--- config.mk ---
export PLATFORM = asap7
export DESIGN_NAME = multicycle_fetch_sequencer
export DESIGN_NICKNAME = d
export VERILOG_FILES = /design/src/rtl/multicycle_fetch_sequencer.sv
export SDC_FILE = /design/constraint.sdc
export NUM_CORES = 1
export LEC_CHECK = 0
export ABC_AREA = 1
export BUFFER_PORTS_ARGS = -buffer_cell BUFx2_ASAP7_75t_R
export CORE_MARGIN = 1
export CORE_UTILIZATION = 51
export CORNER = WC
export CTS_CLUSTER_SIZE = 25
export DETAILED_ROUTE_END_ITERATION = 12
export PLACE_DENSITY = 0.77
export SYNTH_ARGS = -nofsm -noshare
export SYNTH_HDL_FRONTEND = slang
export SYNTH_SLANG_ARGS = --single-unit
--- constraint.sdc ---
# times in ps, capacitances in fF
create_clock -name clk -period 460 [get_ports clk]
set_input_delay 46 -clock clk [delete_from_list [all_inputs] [get_ports clk]]
set_output_delay 46 -clock clk [all_outputs]
set_load 5 [all_outputs]
--- src/rtl/multicycle_fetch_sequencer.sv ---
// Multicycle instruction sequencer: FETCH/ISSUE/WAIT state machine with handshaked
// instruction memory and execute, relative/absolute branches, halt, fault and perf counters.
module multicycle_fetch_sequencer #(
  parameter int unsigned         PC_W        = 10,
  parameter int unsigned         INSTR_W     = 9,
  parameter int unsigned         OFF_W       = 8,
  parameter logic [INSTR_W-1:0]  HALT_INSTR  = 9'b101100100,
  parameter logic [PC_W-1:0]     START_PC    = '0,
  parameter bit                  BRANCH_MODE = 1'b0,
  parameter bit                  WRAP_FAULT  = 1'b1,
  parameter int unsigned         TIMEOUT     = 15,
  parameter int unsigned         CNT_W       = 16
) (
  input  logic               clk,
  input  logic               reset,
  input  logic               start,
  output logic [PC_W-1:0]    instr_addr,
  output logic               instr_req,
  input  logic [INSTR_W-1:0] instr_data,
  input  logic               instr_valid,
  output logic [INSTR_W-1:0] instr,
  output logic               instr_issue,
  input  logic               exec_done,
  input  logic               branch,
  input  logic [OFF_W-1:0]   branch_operand,
  output logic               done,
  output logic               fault,
  output logic [CNT_W-1:0]   cycle_count,
  output logic [CNT_W-1:0]   retired_count
);

  localparam int unsigned TMO_W = $clog2(TIMEOUT + 1);
  localparam logic [TMO_W-1:0] TMO_LAST = TMO_W'(TIMEOUT - 1);

  typedef enum logic [2:0] {
    S_IDLE, S_FETCH, S_ISSUE, S_WAIT, S_DONE, S_FAULT
  } state_t;

  state_t             state_q, state_d;
  logic [PC_W-1:0]    pc_q, pc_d;
  logic [INSTR_W-1:0] instr_q, instr_d;
  logic [TMO_W-1:0]   tmo_q, tmo_d;
  logic [CNT_W-1:0]   cyc_q, cyc_d;
  logic [CNT_W-1:0]   ret_q, ret_d;

  logic               count_cyc;
  logic [PC_W:0]      off_ext;
  logic [PC_W:0]      pc_sum;

  // Next-PC at PC_W+1 bits: the top bit flags overflow past 2^PC_W-1 or underflow below 0.
  always_comb begin
    off_ext = {{(PC_W + 1 - OFF_W){branch_operand[OFF_W-1]}}, branch_operand};
    if (!branch) begin
      pc_sum = {1'b0, pc_q} + (PC_W+1)'(1);
    end else if (BRANCH_MODE) begin
      pc_sum = {1'b0, PC_W'(branch_operand)};
    end else begin
      pc_sum = {1'b0, pc_q} + off_ext;
    end
  end

  always_comb begin
    state_d   = state_q;
    pc_d      = pc_q;
    instr_d   = instr_q;
    tmo_d     = tmo_q;
    cyc_d     = cyc_q;
    ret_d     = ret_q;
    count_cyc = 1'b0;

    case (state_q)
      S_FETCH: begin
        count_cyc = 1'b1;
        if (instr_valid) begin
          instr_d = instr_data;
          tmo_d   = '0;
          state_d = S_ISSUE;
        end else if (tmo_q == TMO_LAST) begin
          state_d = S_FAULT;
        end else begin
          tmo_d = tmo_q + 1'b1;
        end
      end
      S_ISSUE: begin
        // The halting decode cycle issues nothing and is not counted as active work.
        if (instr_q == HALT_INSTR) begin
          state_d = S_DONE;
        end else begin
          count_cyc = 1'b1;
          state_d   = S_WAIT;
        end
      end
      S_WAIT: begin
        count_cyc = 1'b1;
        if (exec_done) begin
          if (ret_q != '1) ret_d = ret_q + 1'b1;
          if (pc_sum[PC_W] && WRAP_FAULT) begin
            state_d = S_FAULT;
          end else begin
            pc_d    = pc_sum[PC_W-1:0];
            state_d = S_FETCH;
          end
        end
      end
      default: ;
    endcase

    if (count_cyc && (cyc_q != '1)) cyc_d = cyc_q + 1'b1;

    if (start) begin
      state_d = S_FETCH;
      pc_d    = START_PC;
      tmo_d   = '0;
      cyc_d   = '0;
      ret_d   = '0;
    end
  end

  always_ff @(posedge clk or posedge reset) begin
    if (reset) begin
      state_q <= S_IDLE;
      pc_q    <= START_PC;
      instr_q <= '0;
      tmo_q   <= '0;
      cyc_q   <= '0;
      ret_q   <= '0;
    end else begin
      state_q <= state_d;
      pc_q    <= pc_d;
      instr_q <= instr_d;
      tmo_q   <= tmo_d;
      cyc_q   <= cyc_d;
      ret_q   <= ret_d;
    end
  end

  assign instr_addr    = (state_q == S_IDLE) ? '0 : pc_q;
  assign instr_req     = (state_q == S_FETCH);
  assign instr         = instr_q;
  assign instr_issue   = (state_q == S_ISSUE) && (instr_q != HALT_INSTR);
  assign done          = (state_q == S_DONE) || (state_q == S_FAULT);
  assign fault         = (state_q == S_FAULT);
  assign cycle_count   = cyc_q;
  assign retired_count = ret_q;

endmodule

==> results of run 1 <==
## worst paths after layout
kind,startpoint,endpoint,cells after the start
setup / recovery,instr[2],instr_issue,6
hold / removal,reset,pc_q[5],2
setup reg to reg,cycle_count[0],cycle_count[9],11
hold reg to reg,retired_count[15],retired_count[15],1
max in group asynchronous,reset,cycle_count[9],3
min in group clk,instr_data[2],instr[2],4
## cell families (layout without fill, tap and decap cells)
kind of cell / Yosys count / after routing / synth area share
compound gates: 109 / 109 / 0.1932
xor+xnor: 23 / 23 / 0.05904
fa+ha+maj: 1 / 1 / 0.003267
buf+inv: 101 / 277 / 0.08518
flops: 58 / 58 / 0.3519
other cells: 1 / 58 / 0.0007001
simple gates: 190 / 191 / 0.3067
## layout make-up
| type | instances | area, um2 |
|---|---|---|
| Tap cell | 80 | 2.333 |
| Fill cell | 637 | 36.95 |
| Tie cell | 58 | 2.537 |
| Clock inverter | 4 | 0.2916 |
| Timing Repair Buffer | 174 | 13.46 |
| Clock buffer | 12 | 1.371 |
| Sequential cell | 58 | 21.99 |
| Multi-Input combinational cell | 324 | 35.88 |
| Inverter | 87 | 4.170 |
## placed cells by master, fill, tap and decap left out, drive strengths merged
cell,netlist,final
OAI21,45,45
DFFASRHQN,58,58
AND4,2,2
XNOR2,2,2
INV,87,91
NAND2,64,64
AO22,2,2
NOR3,4,4
NAND3,15,16
AND2,9,9
FA,1,1
OR3,8,8
NOR2,59,59
OA211,1,1
XOR2,21,21
BUF,14,186
OA21,6,6
AO21,26,26
AND5,2,2
AOI21,26,26
TIEHI,1,58
AOI211,3,3
AND3,22,22
OR4,5,5
## power groups by stage
| stage | Sequential, mW | Clock [mW] | Combinational (mW) |
|---|---|---|---|
| floorplan | 0.137 | 0 | 0.230 |
| global placement | 0.133 | 0 | 0.306 |
| detailed placement | 0.133 | 0 | 0.310 |
| CTS | 0.131 | 0.0903 | 0.317 |
| global route | 0.132 | 0.0946 | 0.346 |
| finish | 0.131 | 0.0893 | 0.331 |
## synth_stat cells
cell         count
DFFASRHQNx1     58
NAND2x1         61
OR3x1            8
OR4x1            5
BUFx12f          1
NAND3x1         12
AOI211x1         3
NOR2x2           5
NOR3x2           1
OA211x2          1
OA21x2           6
AND4x1           2
XOR2x2          21
AO21x1          26
INVx3            2
AND3x1          22
FAx1             1
AND5x1           2
TIEHIx1          1
BUFx2           10
INVx1           79
NAND3x2          3
BUFx3            1
BUFx6f           2
INVx2            6
AND2x2           9
NAND2x2          3
NOR3x1           3
NOR2x1          54
AO22x1           2
XNOR2x2          2
AOI21x1         26
OAI21x1         45
## registers in the layout, indices dropped and copies added (netlist names)
| name | flops |
|---|---|
| cycle_count | 16 |
| retired_count | 16 |
| pc_q | 10 |
| instr | 9 |
| tmo_q | 4 |
| state_q | 3 |
## what timing repair did
action | 4_1_cts | 5_1_grt
setup endpoints to repair | 24 | 40
hold endpoints to repair | 8 | 1
gates resized for setup | 8 | 12
pin swaps | 2 | 10
setup buffers | 3 | 13
cloned | 0 | 2
hold buffers | 8 | 1
## layer usage
metal,global-route usage,part of all wire,vias up
M1,-,-,1929
M2,0.2075,0.36,2588
M3,0.1927,0.50,238
M4,0.03429,0.11,46
M5,0.02656,0.025,0
M6,0,0,0
M7,0,0,-
==> summary.md, run 1 <==
| Metric | Value |
|---|---|
| Worst-Skew Late Latency | 90 ps |
| Antenna cells | 0 |
| Hold Vio Cnt, Final | 0 |
| Failing checks | setup timing |
| Distinct cells, synth | 33 |
| Final std cells w/o fill | between 700 and 800 |
| Hold Crit Class | input pin to asynchronous set/reset pin |
| Vias/cell | between 6 and 7 |
| Leak Pwr | about 910 nW |
| Worst-Margin Slew | approximately 270 ps |
| CP Launch Type | flop |
| Net Sw Frac | 0.4704 |
| Placed cell areas | just under 80 um2 |
| Die Wd | 13.07 um |
| CP delay by family, top | simple AND/OR/NAND/NOR gates |
| Setup repair after global routing missed its margin | yes |
| Crit-path cells | OR4x1 -> OR3x1 -> NAND2x1 -> INVx3 -> BUFx6f -> BUFx12f |
| Fmax achieved | approximately 2.2 GHz |
| Iteration-0 DRC Markers | 73 |
| Pwr dens | between 6000 and 7000 nW/um2 |
| Total number of vias | 4801 |
| Combinational share of power | 0.600 |
| Core Region | 119.0 um2 |
| Layout cell share with drive strength beyond 1 | 0.3766 |
| Total iterations of the first detailed-routing run | 4 |
| Mapped cell area | around 62 um2 |
| CTS tree | built |
| Wire per inst | about 1.6 um |
| DR WL M4 | around 140 um |
| Post-Synthesis Cells | between 400 and 500 |
| Switching pwr | ~0.26 mW |
| Die Height | 13.07 um |
| Nets | about 740 |
| Syn avg cell area | 0.1293 um2 |
| Slew headroom | 0.1556 |
| Synth top area cells | DFFASRHQNx1 (35%), NAND2x1 (8.5%), OAI21x1 (8.4%) |
| First-pass GRT wire length | between 2000 and 2500 um |
| Port Buf Inserts | 77 |
| Internal power | 0.2909 mW |
| Worst Path Arrival | 414 ps |
| Fin Setup TNS | -0.2384 ps |
| Tot GR Track Use | 0.09425 |
| Final instance area | between 80 and 90 um2 |
| Synth warn | 1 |
| Sequential share of the synthesized area | 0.3519 |
| Number of synthesized register bits | just under 60 |
| CP required | just over 400 ps |
| Endpoints failing setup | 1 |
| CTS Sinks | 58 |
| Worst-path clk slew | 31 ps |
| Worst Hold Margin | 17.70 ps |
| CP Capture Type | output pin |
| Pre-CTS setup slack | -12.90 ps |
| Clk pwr share | 0.162 |
| Area Growth Syn to Fin | 31.30% |
| Post-route minimum period | ~460 ps |
| Largest net degree at the start of global routing | 58 |
| Reg power frac | 0.238 |
| Final period util | 1.001 |
| Post-DP HPWL | 966.6 um |
| Wirelength, routed | roughly 1300 um |
| Final setup margin | -0.2384 ps |
| Number of global-route vias before repair | ~4700 |
| Final Power | between 0.5 and 0.6 mW |
| Buffers and inverters on the worst path | 3 |
| I/O pin count | 78 |
| M3 WL post-DR | 635 um |
| Starting Density | 0.5251 |
| DP Cell Count | 754 |
| # DRC | 0 |
| Global placement routability congestion | ~0.54 |
| Inserted Clock Buffers | 9 |
| Standard-cell rows | 40 |
| Worst Skew | 6.093 ps |
| R2R setup slack | around 4.7 ps |
| Status | complete, but fails checks |
| Critical path class | flop to output pin |
| Synth top area share | 0.3519 |
| Max Slew Vio Count | 0 |
| DIE AREA | between 150 and 200 um2 |
| Clk root buf | BUFx4 |
| Worst path slowest cell | DFFASRHQNx1 |
| Post-synth top area cell | DFFASRHQNx1 |
| Final ANT Viol Nets | 0 |
| CP max stage delay | 98 ps |
| Util after Layout | 0.6895 |
| Critical path fanouts, max | 2 |
| Peak supply drop | 0.003796 V |
| WL M2 | between 400 and 500 um |
| GRT overflow | 0 |
| Worst-case clock buffer depth | 2 |
| H-tree Lvls | 3 |
| Max Cap Viol | 0 |
Note: power is estimated with default switching activity, not from simulation.
==> run 2, diff against run 1 <==
--- a/config.mk
+++ b/config.mk
@@ -12,7 +12,7 @@
 export CORNER = WC
 export CTS_CLUSTER_SIZE = 25
 export DETAILED_ROUTE_END_ITERATION = 12
-export PLACE_DENSITY = 0.77
+export PLACE_DENSITY_LB_ADDON = 0.3
 export SYNTH_ARGS = -nofsm -noshare
 export SYNTH_HDL_FRONTEND = slang
 export SYNTH_SLANG_ARGS = --single-unit
==> run 2 against run 1 <==
Net effect: the flow now finishes without violations; clock power up 11%; via count up 1.4%; die area unchanged.
==> summary.md, run 2 (synthesis gave the netlist of run 1 again) <==
| Metric | Value |
|---|---|
| Fmax achieved | 2.179 GHz |
| DP Cell Count | 756 |
| Max Cap Viol | 0 |
| Worst Path Arrival | 519 ps |
| Final setup margin | 1.055 ps |
| CP Capture Type | flop |
| Layout cell share with drive strength beyond 1 | 0.3750 |
| # DRC | 0 |
| Clk root buf | BUFx4 |
| Starting Density | 0.5251 |
| Worst path slowest cell | DFFASRHQNx1 |
| Worst-Skew Late Latency | 92 ps |
| Filler instances | around 630 |
| CP max stage delay | ~95 ps |
| Nets | 739 |
| H-tree Lvls | 3 |
| I/O pin count | between 70 and 80 |
| Area Growth Syn to Fin | 31.44% |
| Core Region | between 100 and 150 um2 |
| First-pass GRT wire length | just over 2000 um |
| Standard-cell rows | 40 |
| Post-route minimum period | between 400 and 500 ps |
| CP required | about 520 ps |
| Commonest non-fill, non-tap cells in the layout | BUFx2 (161), INVx1 (67), NAND2x1 (58), DFFASRHQNx1 (58), TIEHIx1 (58) |
| Slew headroom | 0.2389 |
| DIE AREA | about 170 um2 |
| Crit-path cells | NOR2x1 -> NAND2x1 -> NOR3x2 -> NAND3x2 -> NOR2x2 -> NAND2x2 -> NOR2x1 -> AOI21x1 -> BUFx3 -> OAI21x1 -> NAND2x1 |
| Largest net degree at the start of global routing | 54 |
| Commonest non-fill, non-tap cell in the layout | BUFx2 |
| Worst-path clk slew | approximately 34 ps |
| Vias/cell | 6.088 |
| Status | complete, no violations |
| Hold Vio Cnt, Final | 0 |
| Hold Crit Class | input pin to asynchronous set/reset pin |
| Global placement routability congestion | roughly 0.53 |
| Leak Pwr | 912.3 nW |
| Pwr dens | just under 7000 nW/um2 |
| Total number of vias | between 4000 and 5000 |
| Peak supply drop | roughly 0.0043 V |
| Worst Hold Margin | approximately 9.0 ps |
| Fin Setup TNS | 0 ps |
| Setup repair after global routing missed its margin | yes |
| Tot GR Track Use | 0.09399 |
| Endpoints failing setup | 0 |
| Antenna cells | 0 |
| Number of global-route vias before repair | around 4700 |
| Critical path fanouts, max | 4 |
| Worst Skew | ~6.5 ps |
| Critical path class | flop to flop |
| Iteration-0 DRC Markers | 34 |
| Post-DP HPWL | 970.8 um |
| Placed cell areas | between 70 and 80 um2 |
| Util after Layout | 0.6902 |
| Worst-Margin Slew | 243.6 ps |
| Final Power | 0.5572 mW |
| Worst-case clock buffer depth | 2 |
| CTS tree | built |
| Port Buf Inserts | 77 |
| Final ANT Viol Nets | 0 |
| Wire per inst | between 1.5 and 2 um |
| Total iterations of the first detailed-routing run | 3 |
| CP Launch Type | flop |
| CTS Sinks | between 50 and 60 |
| Pre-CTS setup slack | -24.35 ps |
| Final instance area | around 82 um2 |
| Die Wd | around 13 um |
| GRT overflow | 0 |
| Max Slew Vio Count | 0 |
| Final std cells w/o fill | 800 |
| Inserted Clock Buffers | 9 |
| Die Height | 13.07 um |
| Wirelength, routed | between 1000 and 1500 um |
| Final period util | 0.9977 |
## run 2: worst max-delay path: cells and delay by family (launching register included)
| family | cells | cell delay (ps) |
|---|---|---|
| AND/OR/NAND/NOR | 8 | 235 |
| flip-flops | 1 | 95 |
| buffers and inverters | 1 | 44 |
| AO/OA/AOI/OAI | 2 | 54 |
## run 2: layer usage
layer / vias to the layer above / GRT usage / routed length [um]
M4: 42 / 0.03833 / 127
M3: 249 / 0.1882 / 625
M7: - / 0 / 0
M6: 0 / 0 / 0
M1: 1936 / - / -
M2: 2643 / 0.2090 / 455
M5: 0 / 0.02557 / 33
## run 2: area by class of cell
class | count | area [um2] | area share
multi-input cells | 324 | 35.76 | 0.4355
flip-flops and latches | 58 | 21.99 | 0.2678
repair buffers | 177 | 13.46 | 0.1639
inverters | 87 | 4.155 | 0.05060
tie cells | 58 | 2.537 | 0.03089
well taps | 80 | 2.333 | 0.02841
clock buffers | 12 | 1.502 | 0.01829
clock inverters | 4 | 0.3791 | 0.004616
## run 2: worst paths after layout
path,start,endpoint,slack (ps),cells after the start
worst max-delay path,cycle_count[7],cycle_count[9],1,11
worst min-delay path,reset,cycle_count[13],9,2
worst max register to register,cycle_count[7],cycle_count[9],1,11
worst min register to register,retired_count[4],retired_count[4],95,1
max in group asynchronous,reset,cycle_count[2],312,3
min in group clk,start,retired_count[11],18,3
## run 2: timing repair
item / CTS / global route
hold buffers: 9 / 1
endpoints found under the setup margin: 22 / 47
gates cloned: 1 / 1
gates resized for setup: 5 / 11
pin swaps: 2 / 10
endpoints found under the hold margin: 9 / 1
setup buffers: 3 / 13
## run 2: where the power goes
group	leakage (nW)	switching, mW	total (mW)	internal (mW)
combinational	766	0.195	0.327	0.131
clock	33.0	0.0475	0.0988	0.0512
sequential	114	0.0183	0.132	0.113
